`src/rtl/marker_overlay.sv`:
```
// marker_overlay: draws a cross marker at latched centroid coordinates on an RGB video stream, 2-cycle latency.
// Ports: clk/rst_n (async active-low); de/hsync/vsync_in + pixel_in (24b RGB) in;
// x_in/y_in (12b, 1-based centroid); de/hsync/vsync_out + pixel_out delayed 2 cycles; mark_active (latched coords valid).
module marker_overlay #(
  parameter int          IMG_W      = 64,
  parameter int          IMG_H      = 64,
  parameter int          MARK_HALF  = 3,
  parameter logic [23:0] MARK_COLOR = 24'hFF0000
) (
  input  logic        clk,
  input  logic        rst_n,
  input  logic        de_in,
  input  logic        hsync_in,
  input  logic        vsync_in,
  input  logic [23:0] pixel_in,
  input  logic [11:0] x_in,
  input  logic [11:0] y_in,
  output logic        de_out,
  output logic        hsync_out,
  output logic        vsync_out,
  output logic [23:0] pixel_out,
  output logic        mark_active
);
  localparam logic [11:0] W12 = 12'(IMG_W);
  localparam logic [11:0] H12 = 12'(IMG_H);
  localparam logic signed [12:0] HALF = 13'(MARK_HALF);
  logic de_d, vs_d, de_fall, vs_rise, coord_ok, hit;
  logic [11:0] col, row, cx, cy;
  logic signed [12:0] dc, dr;
  logic de1, hs1, vs1, hit1;
  logic [23:0] pix1;
  assign de_fall  = de_d & ~de_in;
  assign vs_rise  = vsync_in & ~vs_d;
  assign coord_ok = x_in != 12'd0 && x_in <= W12 && y_in != 12'd0 && y_in <= H12;
  // Zero-extended signed differences so a marker near an edge clips instead of wrapping.
  assign dc  = $signed({1'b0, col}) - $signed({1'b0, cx});
  assign dr  = $signed({1'b0, row}) - $signed({1'b0, cy});
  // Uses the currently latched cx/cy, so a pixel coinciding with the vsync edge still sees the old marker.
  assign hit = mark_active && ((col == cx && dr <= HALF && dr >= -HALF) ||
                               (row == cy && dc <= HALF && dc >= -HALF));
  always_ff @(posedge clk or negedge rst_n) begin
    if (!rst_n) begin
      de_d        <= 1'b0;
      vs_d        <= 1'b0;
      col         <= 12'd1;
      row         <= 12'd1;
      cx          <= '0;
      cy          <= '0;
      mark_active <= 1'b0;
      de1         <= 1'b0;
      hs1         <= 1'b0;
      vs1         <= 1'b0;
      hit1        <= 1'b0;
      pix1        <= '0;
      de_out      <= 1'b0;
      hsync_out   <= 1'b0;
      vsync_out   <= 1'b0;
      pixel_out   <= '0;
    end else begin
      de_d <= de_in;
      vs_d <= vsync_in;
      // Counters saturate at 4095 so oversized timing never wraps back onto the marker.
      if (de_in) col <= col + 12'(col != 12'hFFF);
      else if (de_fall) col <= 12'd1;
      if (vs_rise) row <= 12'd1;
      else if (de_fall) row <= row + 12'(row != 12'hFFF);
      if (vs_rise) begin
        cx          <= x_in;
        cy          <= y_in;
        mark_active <= coord_ok;
      end
      de1       <= de_in;
      hs1       <= hsync_in;
      vs1       <= vsync_in;
      pix1      <= pixel_in;
      hit1      <= hit;
      de_out    <= de1;
      hsync_out <= hs1;
      vsync_out <= vs1;
      pixel_out <= de1 ? (hit1 ? MARK_COLOR : pix1) : 24'h000000;
    end
  end
endmodule

```
`config.mk`:
```
export PLATFORM = ihp-sg13g2
export DESIGN_NAME = marker_overlay
export DESIGN_NICKNAME = d
export VERILOG_FILES = /design/src/rtl/marker_overlay.sv
export SDC_FILE = /design/constraint.sdc
export NUM_CORES = 1
export LEC_CHECK = 0
export BUFFER_PORTS_ARGS = -buffer_cell sg13g2_buf_1
export CAP_MARGIN = 20
export CORE_MARGIN = 20
export CORE_UTILIZATION = 60
export DETAILED_ROUTE_END_ITERATION = 10
export PLACE_DENSITY = 0.95
export SLEW_MARGIN = 15
export SYNTH_ARGS = -nofsm -noshare
export SYNTH_HDL_FRONTEND = slang
export SYNTH_SLANG_ARGS = --single-unit
```
`constraint.sdc`:
```
create_clock -name clk -period 3.6 [get_ports clk]
set_input_delay 0.54 -clock clk [delete_from_list [all_inputs] [get_ports clk]]
set_output_delay 0.54 -clock clk [all_outputs]
set_load 0.01 [all_outputs]
```
==> qor.json, run 1 <==
{
  "timing.final.hold_violations": 0,
  "timing.critical_path.arrival_ns": 2.35,
  "drtAntennaViolNets": 0,
  "wire_length_of_the_first_global_routing_pass_um": 27700,
  "drt_wl_total_um": 17300,
  "finish.cell_count_without_fillers": 659,
  "core_area_sq_mm": 0.0152,
  "gr-usage-all-layers_pct": 8.60,
  "tightest_slew_ns": 0.530,
  "fin_skew_ns": 0.00585,
  "metal4WireLength_um": 927,
  "timing.setup.tns_ns": 0,
  "placementRows": 32,
  "crit_path_start_kind": "flop",
  "synth_area_sq_mm": 0.00952,
  "cts_buffers": 17,
  "pre_cts_slack_ns": 1.52,
  "synth-seq-area-share_pct": 53.5,
  "gate_count_of_the_mapped_netlist": 547,
  "final.period_utilization_pct": 59.3,
  "cts_sink_count": 104,
  "yosysWarningCount": 1,
  "dpl.hpwl_um": 14000,
  "detailed_route_wire_length_per_cell_um": 26.3,
  "violated_checks": "fanout limit",
  "diodes": 0,
  "floorplan.initialDensity_pct": 62.6,
  "die_w_um": 166,
  "cts_repair_resize_count": 0,
  "yosys.cell_types.count": 35,
  "final.setup.worst_slack_ns": 1.47,
  "worst_path_cell_trace": "nor2b_2 > nor2_1 > a221oi_1 > o21ai_1 > a21oi_1 > o21ai_1 > a221oi_1 > a21oi_1 > xnor2_1 > mux2_1 > nand2b_1",
  "metal2Wirelength_um": 8660,
  "synth_area_per_cell_sq_um": 17.4,
  "critical-path-top-delay-family": "compound AO/OA/AOI/OAI gates",
  "tritoncts_clock_tree": "built",
  "final_core_utilization_pct": 69.2,
  "pin_count": 81,
  "area_growth_syn_to_layout_pct": 10.6,
  "fill_cells": 677,
  "crit_buf_inv": 0,
  "floorplan.tapcells": 0,
  "holdPathStages": 0,
  "clock_tree.htree_level_count": 4,
  "layout-drive-gt1-share_pct": 4.25,
  "via_count": 4251,
  "placement.io_buffers": 80,
  "dieArea_sq_mm": 0.0275,
  "drc_errors": 0,
  "syn_nets": 600,
  "min_tclk_post_route_ns": 2.13,
  "timing.reg2reg.worst_path_depth": 11,
  "clkLatencyLatePin_ns": 0.34,
  "rsz0062_at_grt": "no",
  "p_leak_nw": 359,
  "setup_viol": 0,
  "finish.net_count": 706,
  "crit_path_max_fanout": 6,
  "grt_antenna_before_repair": 0,
  "worst_ep_required_time_ns": 3.82,
  "detail_route.vias_per_cell": 6.45,
  "detail_route.iter0.violations": 263,
  "critical_path_depth": 11,
  "cts_root_buffer": "sg13g2_buf_4",
  "run_status": "complete, but fails checks",
  "drv_slew": 0,
  "metal3WireLength_um": 7720,
  "post-cts-setup-buffers": 0,
  "remaining_global_route_overflow": 0,
  "die-height_um": 166,
  "max_fanout_violation_count": 1,
  "clk_path_buf_depth": 2,
  "end_kind": "flop",
  "grt_max_degree": 17,
  "area_used_by_multi_input_combinational_logic_sq_mm": 0.00399,
  "cp_slowest_stage_delay_ns": 0.28,
  "drt_pre_antenna_iters": 4,
  "maxCapViolations": 0,
  "clk_transition_reported_paths_ns": 0.04,
  "worst_ir_drop_vdd_uv": 4990,
  "placedCellCount": 634,
  "achievable-frequency_mhz": 469,
  "post_synthesis_sequential_element_count": 104,
  "globalplace.congestion": 0.563,
  "timing.slew.headroom_pct": 78.9,
  "cts-hold-fix-buffers": 0,
  "first_global_vias": 4200,
  "path_class": "reg2reg",
  "fin_worst_hold_slack_ns": 0.198,
  "power_density_mw_per_mm2": 250,
  "area.sequential_sq_mm": 0.00509,
  "hp-class": "reg2reg",
  "critical_path.slowest_cell": "sg13g2_a221oi_1"
}
[final timing paths]
kind / startpoint / end / slack, ns
max: cy[2] / hit1 / 1.47
min: hs1 / hsync_out / 0.20
max reg2reg: cy[2] / hit1 / 1.47
min reg2reg: hs1 / hsync_out / 0.20
max in group asynchronous: rst_n / de_out / 2.21
min in group asynchronous: rst_n / pixel_out[17] / 0.50
[report_power, final]
group / internal, mW / switching, mW / total [mW]
Sequential: 1.64 / 0.0496 / 1.69
Combinational: 0.145 / 0.180 / 0.324
Clock: 0.342 / 0.274 / 0.616
Total: 2.13 / 0.503 / 2.63
[metal layers]
metal	track usage, %	vias up	part of all wire, %
Metal1	-	2175	-
Metal2	22.0	1914	50
Metal3	13.3	159	45
Metal4	0.114	3	5.3
Metal5	0	-	0.20
[cell type report]
cell class | instances | share of cell area (%)
Multi-Input combinational cell | 384 | 37.9
Clock inverter | 8 | 0.414
Inverter | 29 | 1.52
Timing Repair Buffer | 117 | 8.07
Clock buffer | 17 | 3.72
Sequential cell | 104 | 48.4
[cell usage after synthesis]
| library cell | number | area, sq um |
|---|---|---|
| sg13g2_buf_4 | 2 | 29.0 |
| sg13g2_and2_1 | 26 | 236 |
| sg13g2_nand2b_2 | 2 | 29.0 |
| sg13g2_buf_1 | 24 | 174 |
| sg13g2_a22oi_1 | 4 | 43.4 |
| sg13g2_a21o_1 | 5 | 63.5 |
| sg13g2_a221oi_1 | 8 | 116 |
| sg13g2_nand3_1 | 27 | 245 |
| sg13g2_inv_2 | 1 | 7.26 |
| sg13g2_nand3b_1 | 2 | 25.4 |
| sg13g2_xnor2_1 | 21 | 305 |
| sg13g2_nor2_1 | 42 | 305 |
| sg13g2_dfrbpq_1 | 104 | 5090 |
| sg13g2_and2_2 | 1 | 10.9 |
| sg13g2_nor2b_1 | 21 | 191 |
| sg13g2_buf_16 | 1 | 45.4 |
| sg13g2_nor4_1 | 14 | 152 |
| sg13g2_nor2b_2 | 4 | 50.8 |
| sg13g2_o21ai_1 | 53 | 481 |
| sg13g2_and3_1 | 1 | 12.7 |
| sg13g2_inv_1 | 28 | 152 |
| sg13g2_xor2_1 | 10 | 145 |
| sg13g2_a21oi_1 | 22 | 200 |
| sg13g2_mux2_2 | 1 | 20.0 |
| sg13g2_or2_1 | 2 | 18.1 |
| sg13g2_and4_1 | 2 | 29.0 |
| sg13g2_nor4_2 | 1 | 21.8 |
| sg13g2_nand2_2 | 1 | 10.9 |
| sg13g2_nand4_1 | 12 | 131 |
| sg13g2_mux2_1 | 27 | 490 |
| sg13g2_or4_1 | 7 | 102 |
| sg13g2_nand2_1 | 34 | 247 |
| sg13g2_nand2b_1 | 23 | 209 |
| sg13g2_buf_2 | 3 | 27.2 |
| sg13g2_nor3_1 | 11 | 99.8 |
[placed cells by master, fill, tap and decap left out, drive strengths merged]
cell and count:
a21o 5, a21oi 22, a221oi 8, a22oi 4, and2 27, and3 1
and4 2, buf 134, dfrbpq 104, inv 37, mux2 28, nand2 35
nand2b 25, nand3 27, nand3b 2, nand4 12, nor2 42, nor2b 25
nor3 11, nor4 15, o21ai 53, or2 2, or4 7, xnor2 21
xor2 10
[logic make-up after synthesis]
family          Yosys count  share of synthesized area (%)
buf+inv                  59                           4.57
xor+xnor                 31                           4.73
compound gates           92                           9.49
flops                   104                           53.5
simple gates            233                           22.3
mux                      28                           5.36
[flip-flops by register name (all words and copies together) (netlist names)]
name and count:
hs1 1, de1 1, vs1 1, mark_active 1
pixel_out 24, hit1 1, row 12, cy 12
hsync_out 1, cx 12, vsync_out 1, pix1 24
de_out 1, col 12
[per-stage QoR]
stage | total power, mW | area (sq um)
global placement | 2.01 | 10100
global route | 2.72 | 10500
CTS | 2.64 | 10500
detailed placement | 2.03 | 10100
floorplan | 1.94 | 9520
finish | 2.63 | 10500
Note: power is estimated with default switching activity, not from simulation.
==> inputs of run 2 (changes only) <==
--- a/config.mk
+++ b/config.mk
@@ -8,9 +8,9 @@
 export BUFFER_PORTS_ARGS = -buffer_cell sg13g2_buf_1
 export CAP_MARGIN = 20
 export CORE_MARGIN = 20
-export CORE_UTILIZATION = 60
+export CORE_UTILIZATION = 57
 export DETAILED_ROUTE_END_ITERATION = 10
-export PLACE_DENSITY = 0.95
+export PLACE_DENSITY = 0.93
 export SLEW_MARGIN = 15
 export SYNTH_ARGS = -nofsm -noshare
 export SYNTH_HDL_FRONTEND = slang
==> constraint.sdc (replaced) <==
create_clock -name clk -period 2.23 [get_ports clk]
set_input_delay 0.3345 -clock clk [delete_from_list [all_inputs] [get_ports clk]]
set_output_delay 0.3345 -clock clk [all_outputs]
set_load 0.01 [all_outputs]
==> qor.json, run 2 (same netlist as run 1, synthesis figures left out) <==
{
  "worstHoldStart": "pixel_in[20]",
  "timing.critical_path.arrival": {"value": 2.34, "unit": "ns", "change": "about the same"},
  "path_class": "reg2reg",
  "timing.setup.tns": {"value": 0, "unit": "ns", "change": "unchanged"},
  "end_kind": "flop",
  "final.period_utilization": {"value": 95.2, "unit": "%", "change": "+36 points"},
  "cts_buffers": {"value": 17, "change": "unchanged"},
  "p_sw": {"value": 0.836, "unit": "mW", "change": "+66%"},
  "detail_route.vias_per_cell": {"value": 6.55, "change": "+1.6%"},
  "cts_root_buffer": "sg13g2_buf_4",
  "placementRows": {"value": 33, "change": "+3.1%"},
  "finish.net_count": {"value": 712, "change": "+0.85%"},
  "timing.final.hold_violations": {"value": 0, "change": "unchanged"},
  "die_w": {"value": 169, "unit": "um", "change": "+2.0%"},
  "fin_worst_hold_slack": {"value": 0.0741, "unit": "ns", "change": "-0.123 ns"},
  "die-height": {"value": 169, "unit": "um", "change": "+2.0%"},
  "worst_ep_required_time": {"value": 2.45, "unit": "ns", "change": "-1.37 ns"},
  "post-layout-total-power": {"value": 4.28, "unit": "mW", "change": "+63%"},
  "tritoncts_clock_tree": "built",
  "wire_length_of_the_first_global_routing_pass": {"value": 27600, "unit": "um", "change": "-0.44%"},
  "area_growth_syn_to_layout_pct": 11.1,
  "fin_skew": {"value": 0.00485, "unit": "ns", "change": "-0.000997 ns"},
  "placement.io_buffers": {"value": 80, "change": "unchanged"},
  "registers_with_the_most_flip_flops": "pix1 x24, pixel_out x24",
  "floorplan.tapcells": {"value": 0, "change": "unchanged"},
  "tightest_slew": {"value": 0.325, "unit": "ns", "change": "-0.205 ns"},
  "detailed_route_wire_length_per_cell": {"value": 26.5, "unit": "um", "change": "+0.54%"},
  "intPower": {"value": 3.44, "unit": "mW", "change": "+62%"},
  "remaining_global_route_overflow": {"value": 0, "change": "unchanged"},
  "final_core_utilization": {"value": 65.9, "unit": "%", "change": "-3.3 points"},
  "pin_count": {"value": 81, "change": "unchanged"},
  "cts_sink_count": {"value": 104, "change": "unchanged"},
  "reg_to_reg_critical_path_startpoint": "row[0]",
  "pre_cts_slack": {"value": 0.111, "unit": "ns", "change": "-1.41 ns"},
  "clk_transition_reported_paths": {"value": 0.04, "unit": "ns", "change": "about the same"},
  "min_tclk_post_route": {"value": 2.12, "unit": "ns", "change": "-0.0102 ns"},
  "worst_ir_drop_vdd": {"value": 9230, "unit": "uV", "change": "+85%"},
  "cts-hold-fix-buffers": {"value": 0, "change": "unchanged"},
  "clk_path_buf_depth": {"value": 2, "change": "unchanged"},
  "drtAntennaViolNets": {"value": 0, "change": "unchanged"},
  "worstSetupStartpoint": "row[0]",
  "dpl.hpwl": {"value": 13800, "unit": "um", "change": "-1.6%"},
  "cts_repair_resize_count": {"value": 0, "change": "unchanged"},
  "final.setup.worst_slack": {"value": 0.107, "unit": "ns", "change": "-1.36 ns"},
  "clkLatencyLatePin": {"value": 0.34, "unit": "ns", "change": "about the same"},
  "dieArea": {"value": 0.0286, "unit": "sq mm", "change": "+4.0%"},
  "diodes": {"value": 0, "change": "unchanged"},
  "layout.cells.most_common": "sg13g2_buf_1",
  "detail_route.iter0.violations": {"value": 308, "change": "+17%"},
  "hp-class": "in2reg",
  "p_leak": {"value": 407, "unit": "nW", "change": "+13%"},
  "violated_checks": "fanout limit",
  "achievable-frequency": {"value": 471, "unit": "MHz", "change": "+0.48%"},
  "drv_slew": {"value": 0, "change": "unchanged"},
  "globalplace.congestion": {"value": 0.550, "change": "-2.4%"},
  "setup_viol": {"value": 0, "change": "unchanged"},
  "first_global_vias": {"value": 4266, "change": "+1.6%"},
  "layout-drive-gt1-share": {"value": 4.66, "unit": "%", "change": "+0.41 points"},
  "drc_errors": {"value": 0, "change": "unchanged"},
  "drt_wl_total": {"value": 17600, "unit": "um", "change": "+1.5%"},
  "commonest_non_fill_non_tap_cells_in_the_layout": "120 x sg13g2_buf_1, 104 x sg13g2_dfrbpq_1, 53 x sg13g2_o21ai_1, 42 x sg13g2_nor2_1, 36 x sg13g2_inv_1",
  "via_count": {"value": 4359, "change": "+2.5%"},
  "grt_max_degree": {"value": 17, "change": "unchanged"},
  "combinationalPowerShare": {"value": 12.6, "unit": "%", "change": "+0.3 points"},
  "timing.slew.headroom": {"value": 87.0, "unit": "%", "change": "+8.2 points"},
  "maxCapViolations": {"value": 0, "change": "unchanged"},
  "run_status": "complete, but fails checks",
  "max_fanout_violation_count": {"value": 1, "change": "unchanged"},
  "clock_power_share": {"value": 23.5, "unit": "%", "change": "about the same"},
  "crit_path_start_kind": "flop",
  "power.sequential.fraction": {"value": 63.9, "unit": "%", "change": "-0.4 points"},
  "core_area": {"value": 0.0160, "unit": "sq mm", "change": "+5.5%"},
  "crit_path_max_fanout": {"value": 5, "change": "-1"},
  "grt_antenna_before_repair": {"value": 0, "change": "unchanged"},
  "clock_tree.htree_level_count": {"value": 4, "change": "unchanged"},
  "drt_pre_antenna_iters": {"value": 4, "change": "unchanged"},
  "switching_share": {"value": 19.5, "unit": "%", "change": "+0.43 points"},
  "power_density": {"value": 405, "unit": "mW/mm^2", "change": "+62%"},
  "floorplan.initialDensity": {"value": 59.3, "unit": "%", "change": "-3.3 points"},
  "gr-usage-all-layers": {"value": 8.37, "unit": "%", "change": "-0.22 points"}
}
run 2: worst paths after layout:
path	end	slack (ns)	cells past startpoint
max	hit1	0.11	13
min	pix1[20]	0.07	1
max reg2reg	hit1	0.11	13
min reg2reg	hsync_out	0.20	0
max in group asynchronous	pixel_out[10]	1.28	4
min in group asynchronous	row[11]	0.27	1
run 2: power groups by stage:
| stage | Clock, mW | Combinational [mW] | Sequential [mW] |
|---|---|---|---|
| 2_1_floorplan | 0 | 0.406 | 2.72 |
| 3_3_place_gp | 0 | 0.490 | 2.75 |
| 3_5_place_dp | 0 | 0.520 | 2.76 |
| 4_1_cts | 1.02 | 0.524 | 2.73 |
| 5_1_grt | 1.09 | 0.588 | 2.75 |
| 6_report | 1.00 | 0.539 | 2.73 |
run 2: critical path: stages, from the launching register on:
cell and delay (ns):
sg13g2_dfrbpq_1 0.23, sg13g2_and2_2 0.14, sg13g2_a221oi_1 0.07, sg13g2_buf_2 0.11, sg13g2_o21ai_1 0.10, sg13g2_o21ai_1 0.12, sg13g2_buf_2 0.12, sg13g2_a21oi_1 0.18
sg13g2_o21ai_1 0.12, sg13g2_a221oi_1 0.30, sg13g2_a21oi_1 0.15, sg13g2_xnor2_1 0.12, sg13g2_mux2_1 0.18, sg13g2_nand2b_1 0.07
run 2: area by class of cell:
type / count / area, sq um
Fill cell: 759 / 5470
Clock buffer: 17 / 392
Sequential cell: 104 / 5090
Timing Repair Buffer: 123 / 898
Multi-Input combinational cell: 384 / 3990
Inverter: 29 / 160
Clock inverter: 8 / 43.5
run 2: metrics by stage:
| stage | cells | cell area, sq um |
|---|---|---|
| after CTS | 661 | 10500 |
| after detailed placement | 636 | 10100 |
| final | 665 | 10600 |
| after global routing | 665 | 10600 |
| after global placement | 636 | 10100 |
| after floorplan | 547 | 9520 |
run 2: repair_timing:
action                                 CTS  global route
endpoints found under the hold margin    0             0
setup endpoints to repair                0             1
setup buffers                            0             4
run 2: routing by layer:
layer   GRT usage, %  vias to the layer above  wire, um
Metal4         0.256                        6       878
Metal1             -                     2192         -
Metal5             0                        -        50
Metal2          20.5                     1968      8450
Metal3          13.6                      193      8210
==> inputs of run 3 (changes only) <==
==> constraint.sdc (replaced) <==
create_clock -name clk -period 2.23 [get_ports clk]
set_input_delay 0.223 -clock clk [delete_from_list [all_inputs] [get_ports clk]]
set_output_delay 0.223 -clock clk [all_outputs]
set_load 0.01 [all_outputs]
==> qor.json, run 3 (same netlist as run 1, synthesis figures left out) <==
{
  "drv_slew": {"value": 0, "change": "unchanged"},
  "max_fanout_violation_count": {"value": 1, "change": "unchanged"},
  "layout.cells.most_common": "sg13g2_buf_1",
  "achievable-frequency": {"value": 465, "unit": "MHz", "change": "-1.2%"},
  "path_class": "reg2reg",
  "setup_viol": {"value": 0, "change": "unchanged"},
  "placedCellCount": {"value": 636, "change": "unchanged"},
  "detail_route.iter0.violations": {"value": 311, "change": "+0.97%"},
  "end_kind": "flop",
  "dpl.hpwl": {"value": 13900, "unit": "um", "change": "+0.90%"},
  "core_area": {"value": 0.0160, "unit": "sq mm", "change": "unchanged"},
  "crit_path_max_fanout": {"value": 7, "change": "+2"},
  "commonest_non_fill_non_tap_cells_in_the_layout": "121 x sg13g2_buf_1, 104 x sg13g2_dfrbpq_1, 53 x sg13g2_o21ai_1, 42 x sg13g2_nor2_1, 36 x sg13g2_inv_1",
  "placement.io_buffers": {"value": 80, "change": "unchanged"},
  "fin_skew": {"value": 0.00703, "unit": "ns", "change": "+0.00218 ns"},
  "clk_transition_reported_paths": {"value": 0.04, "unit": "ns", "change": "about the same"},
  "worst_ep_required_time": {"value": 2.45, "unit": "ns", "change": "about the same"},
  "drt_wl_total": {"value": 18800, "unit": "um", "change": "+6.8%"},
  "detail_route.vias_per_cell": {"value": 6.48, "change": "-1.1%"},
  "detailed_route_wire_length_per_cell": {"value": 27.1, "unit": "um", "change": "+2.6%"},
  "tritoncts_clock_tree": "built",
  "power_density": {"value": 392, "unit": "mW/mm^2", "change": "-3.1%"},
  "clkLatencyLatePin": {"value": 0.34, "unit": "ns", "change": "about the same"},
  "tightest_slew": {"value": 0.310, "unit": "ns", "change": "-0.0154 ns"},
  "timing.setup.tns": {"value": 0, "unit": "ns", "change": "unchanged"},
  "cts_buffers": {"value": 17, "change": "unchanged"},
  "globalplace.congestion": {"value": 0.553, "change": "+0.60%"},
  "layout-drive-gt1-share": {"value": 4.34, "unit": "%", "change": "-0.33 points"},
  "grtUsagemetal2": {"value": 22.9, "unit": "%", "change": "+2.4 points"},
  "remaining_global_route_overflow": {"value": 0, "change": "unchanged"},
  "area_growth_syn_to_layout_pct": 15.8,
  "global_route.peak_usage_layer": "Metal2",
  "crit_path_start_kind": "flop",
  "finish.net_count": {"value": 739, "change": "+3.8%"},
  "worst_ir_drop_vdd": {"value": 5270, "unit": "uV", "change": "-43%"},
  "min_tclk_post_route": {"value": 2.15, "unit": "ns", "change": "+0.0254 ns"},
  "gr-usage-all-layers": {"value": 8.88, "unit": "%", "change": "+0.50 points"},
  "grt_max_degree": {"value": 17, "change": "unchanged"},
  "floorplan.initialDensity": {"value": 59.3, "unit": "%", "change": "unchanged"},
  "wire_length_of_the_first_global_routing_pass": {"value": 29100, "unit": "um", "change": "+5.6%"},
  "die_w": {"value": 169, "unit": "um", "change": "unchanged"},
  "registers_with_the_most_flip_flops": "pix1 x24, pixel_out x24",
  "violated_checks": "fanout limit",
  "die-height": {"value": 169, "unit": "um", "change": "unchanged"},
  "clock_tree.htree_level_count": {"value": 4, "change": "unchanged"},
  "use_metal3": {"value": 13.6, "unit": "%", "change": "about the same"},
  "first_global_vias": {"value": 4402, "change": "+3.2%"},
  "run_status": "complete, but fails checks",
  "cts_sink_count": {"value": 104, "change": "unchanged"},
  "cts_repair_resize_count": {"value": 0, "change": "unchanged"},
  "timing.reg2reg.worst_path_depth": {"value": 12, "change": "-1"},
  "maxCapViolations": {"value": 0, "change": "unchanged"},
  "drt_pre_antenna_iters": {"value": 5, "change": "+1"},
  "clk_path_buf_depth": {"value": 2, "change": "unchanged"},
  "floorplan.tapcells": {"value": 0, "change": "unchanged"},
  "p_leak": {"value": 390, "unit": "nW", "change": "-4.3%"},
  "drc_errors": {"value": 0, "change": "unchanged"},
  "final.period_utilization": {"value": 96.3, "unit": "%", "change": "+1.1 points"},
  "cts_root_buffer": "sg13g2_buf_4",
  "finish.cell_count_without_fillers": {"value": 692, "change": "+4.1%"},
  "drtAntennaViolNets": {"value": 0, "change": "unchanged"},
  "hp-class": "in2reg",
  "pre_cts_slack": {"value": 0.115, "unit": "ns", "change": "+0.00338 ns"},
  "grtUsagemetal4": {"value": 0.160, "unit": "%", "change": "-0.096 points"},
  "diodes": {"value": 0, "change": "unchanged"},
  "post-layout-total-power": {"value": 4.32, "unit": "mW", "change": "+1.0%"},
  "via_count": {"value": 4485, "change": "+2.9%"},
  "fin_worst_hold_slack": {"value": 0.0652, "unit": "ns", "change": "-0.00896 ns"},
  "timing.critical_path.arrival": {"value": 2.37, "unit": "ns", "change": "+0.03 ns"},
  "placementRows": {"value": 33, "change": "unchanged"},
  "dieArea": {"value": 0.0286, "unit": "sq mm", "change": "unchanged"},
  "final.setup.worst_slack": {"value": 0.0814, "unit": "ns", "change": "-0.0254 ns"},
  "holdPathStages": {"value": 3, "change": "+2"},
  "timing.slew.headroom": {"value": 87.6, "unit": "%", "change": "+0.62 points"},
  "grt_antenna_before_repair": {"value": 0, "change": "unchanged"},
  "pin_count": {"value": 81, "change": "unchanged"},
  "timing.final.hold_violations": {"value": 0, "change": "unchanged"}
}
[run 3: cell count changes in the layout (fill, tap and decap cells not counted)]
cell	change
sg13g2_buf_1	+1
sg13g2_buf_2	-2
sg13g2_buf_4	+1
sg13g2_dlygate4sd3_1	+27
[run 3: repair_timing]
item / in CTS / in global routing
endpoints found under the hold margin: 26 / 1
setup buffers: 0 / 4
hold buffers: 26 / 1
setup endpoints to repair: 0 / 1
[run 3: layer usage]
metal	routed length (um)	share of wire, %
Metal3	8230	44
Metal4	814	4.3
Metal5	31	0.17
Metal2	9700	52
[run 3: path summary, 6_finish.rpt]
check,slack [ns],endpoint,from
min in group asynchronous,0.22,cy[5],rst_n
worst min-delay path,0.07,cy[9],y_in[9]
worst min register to register,0.19,hsync_out,hs1
max in group asynchronous,1.34,pix1[3],rst_n
worst max-delay path,0.08,hit1,row[1]
worst max register to register,0.08,hit1,row[1]
[run 3: final cells by class]
type / count / area [sq um]
multi-input cells: 384 / 3990
clock inverters: 8 / 43.5
clock buffers: 17 / 392
flip-flops and latches: 104 / 5090
inverters: 29 / 160
repair buffers: 150 / 1340
fillers: 704 / 5030
[run 3: where the power goes]
group / internal, mW / switching [mW]
clock: 0.553 / 0.467
sequential: 2.65 / 0.0833
combinational: 0.263 / 0.304
total: 3.47 / 0.854
[run 3: per-stage QoR]
step / utilization [%] / instance area [sq um]
global placement: 63.0 / 10100
global route: 68.7 / 11000
CTS: 68.4 / 11000
floorplan: - / 9520
finish: 68.7 / 11000
detailed placement: 63.0 / 10100
[run 3: critical path, stage by stage (launching register included)]
cell and delay, ns:
sg13g2_dfrbpq_1 0.23, sg13g2_nand2b_2 0.09, sg13g2_a221oi_1 0.28, sg13g2_o21ai_1 0.13, sg13g2_o21ai_1 0.17, sg13g2_buf_1 0.19
sg13g2_o21ai_1 0.10, sg13g2_o21ai_1 0.10, sg13g2_a221oi_1 0.16, sg13g2_a21oi_1 0.17, sg13g2_xnor2_1 0.14, sg13g2_mux2_1 0.19
sg13g2_nand2b_1 0.08
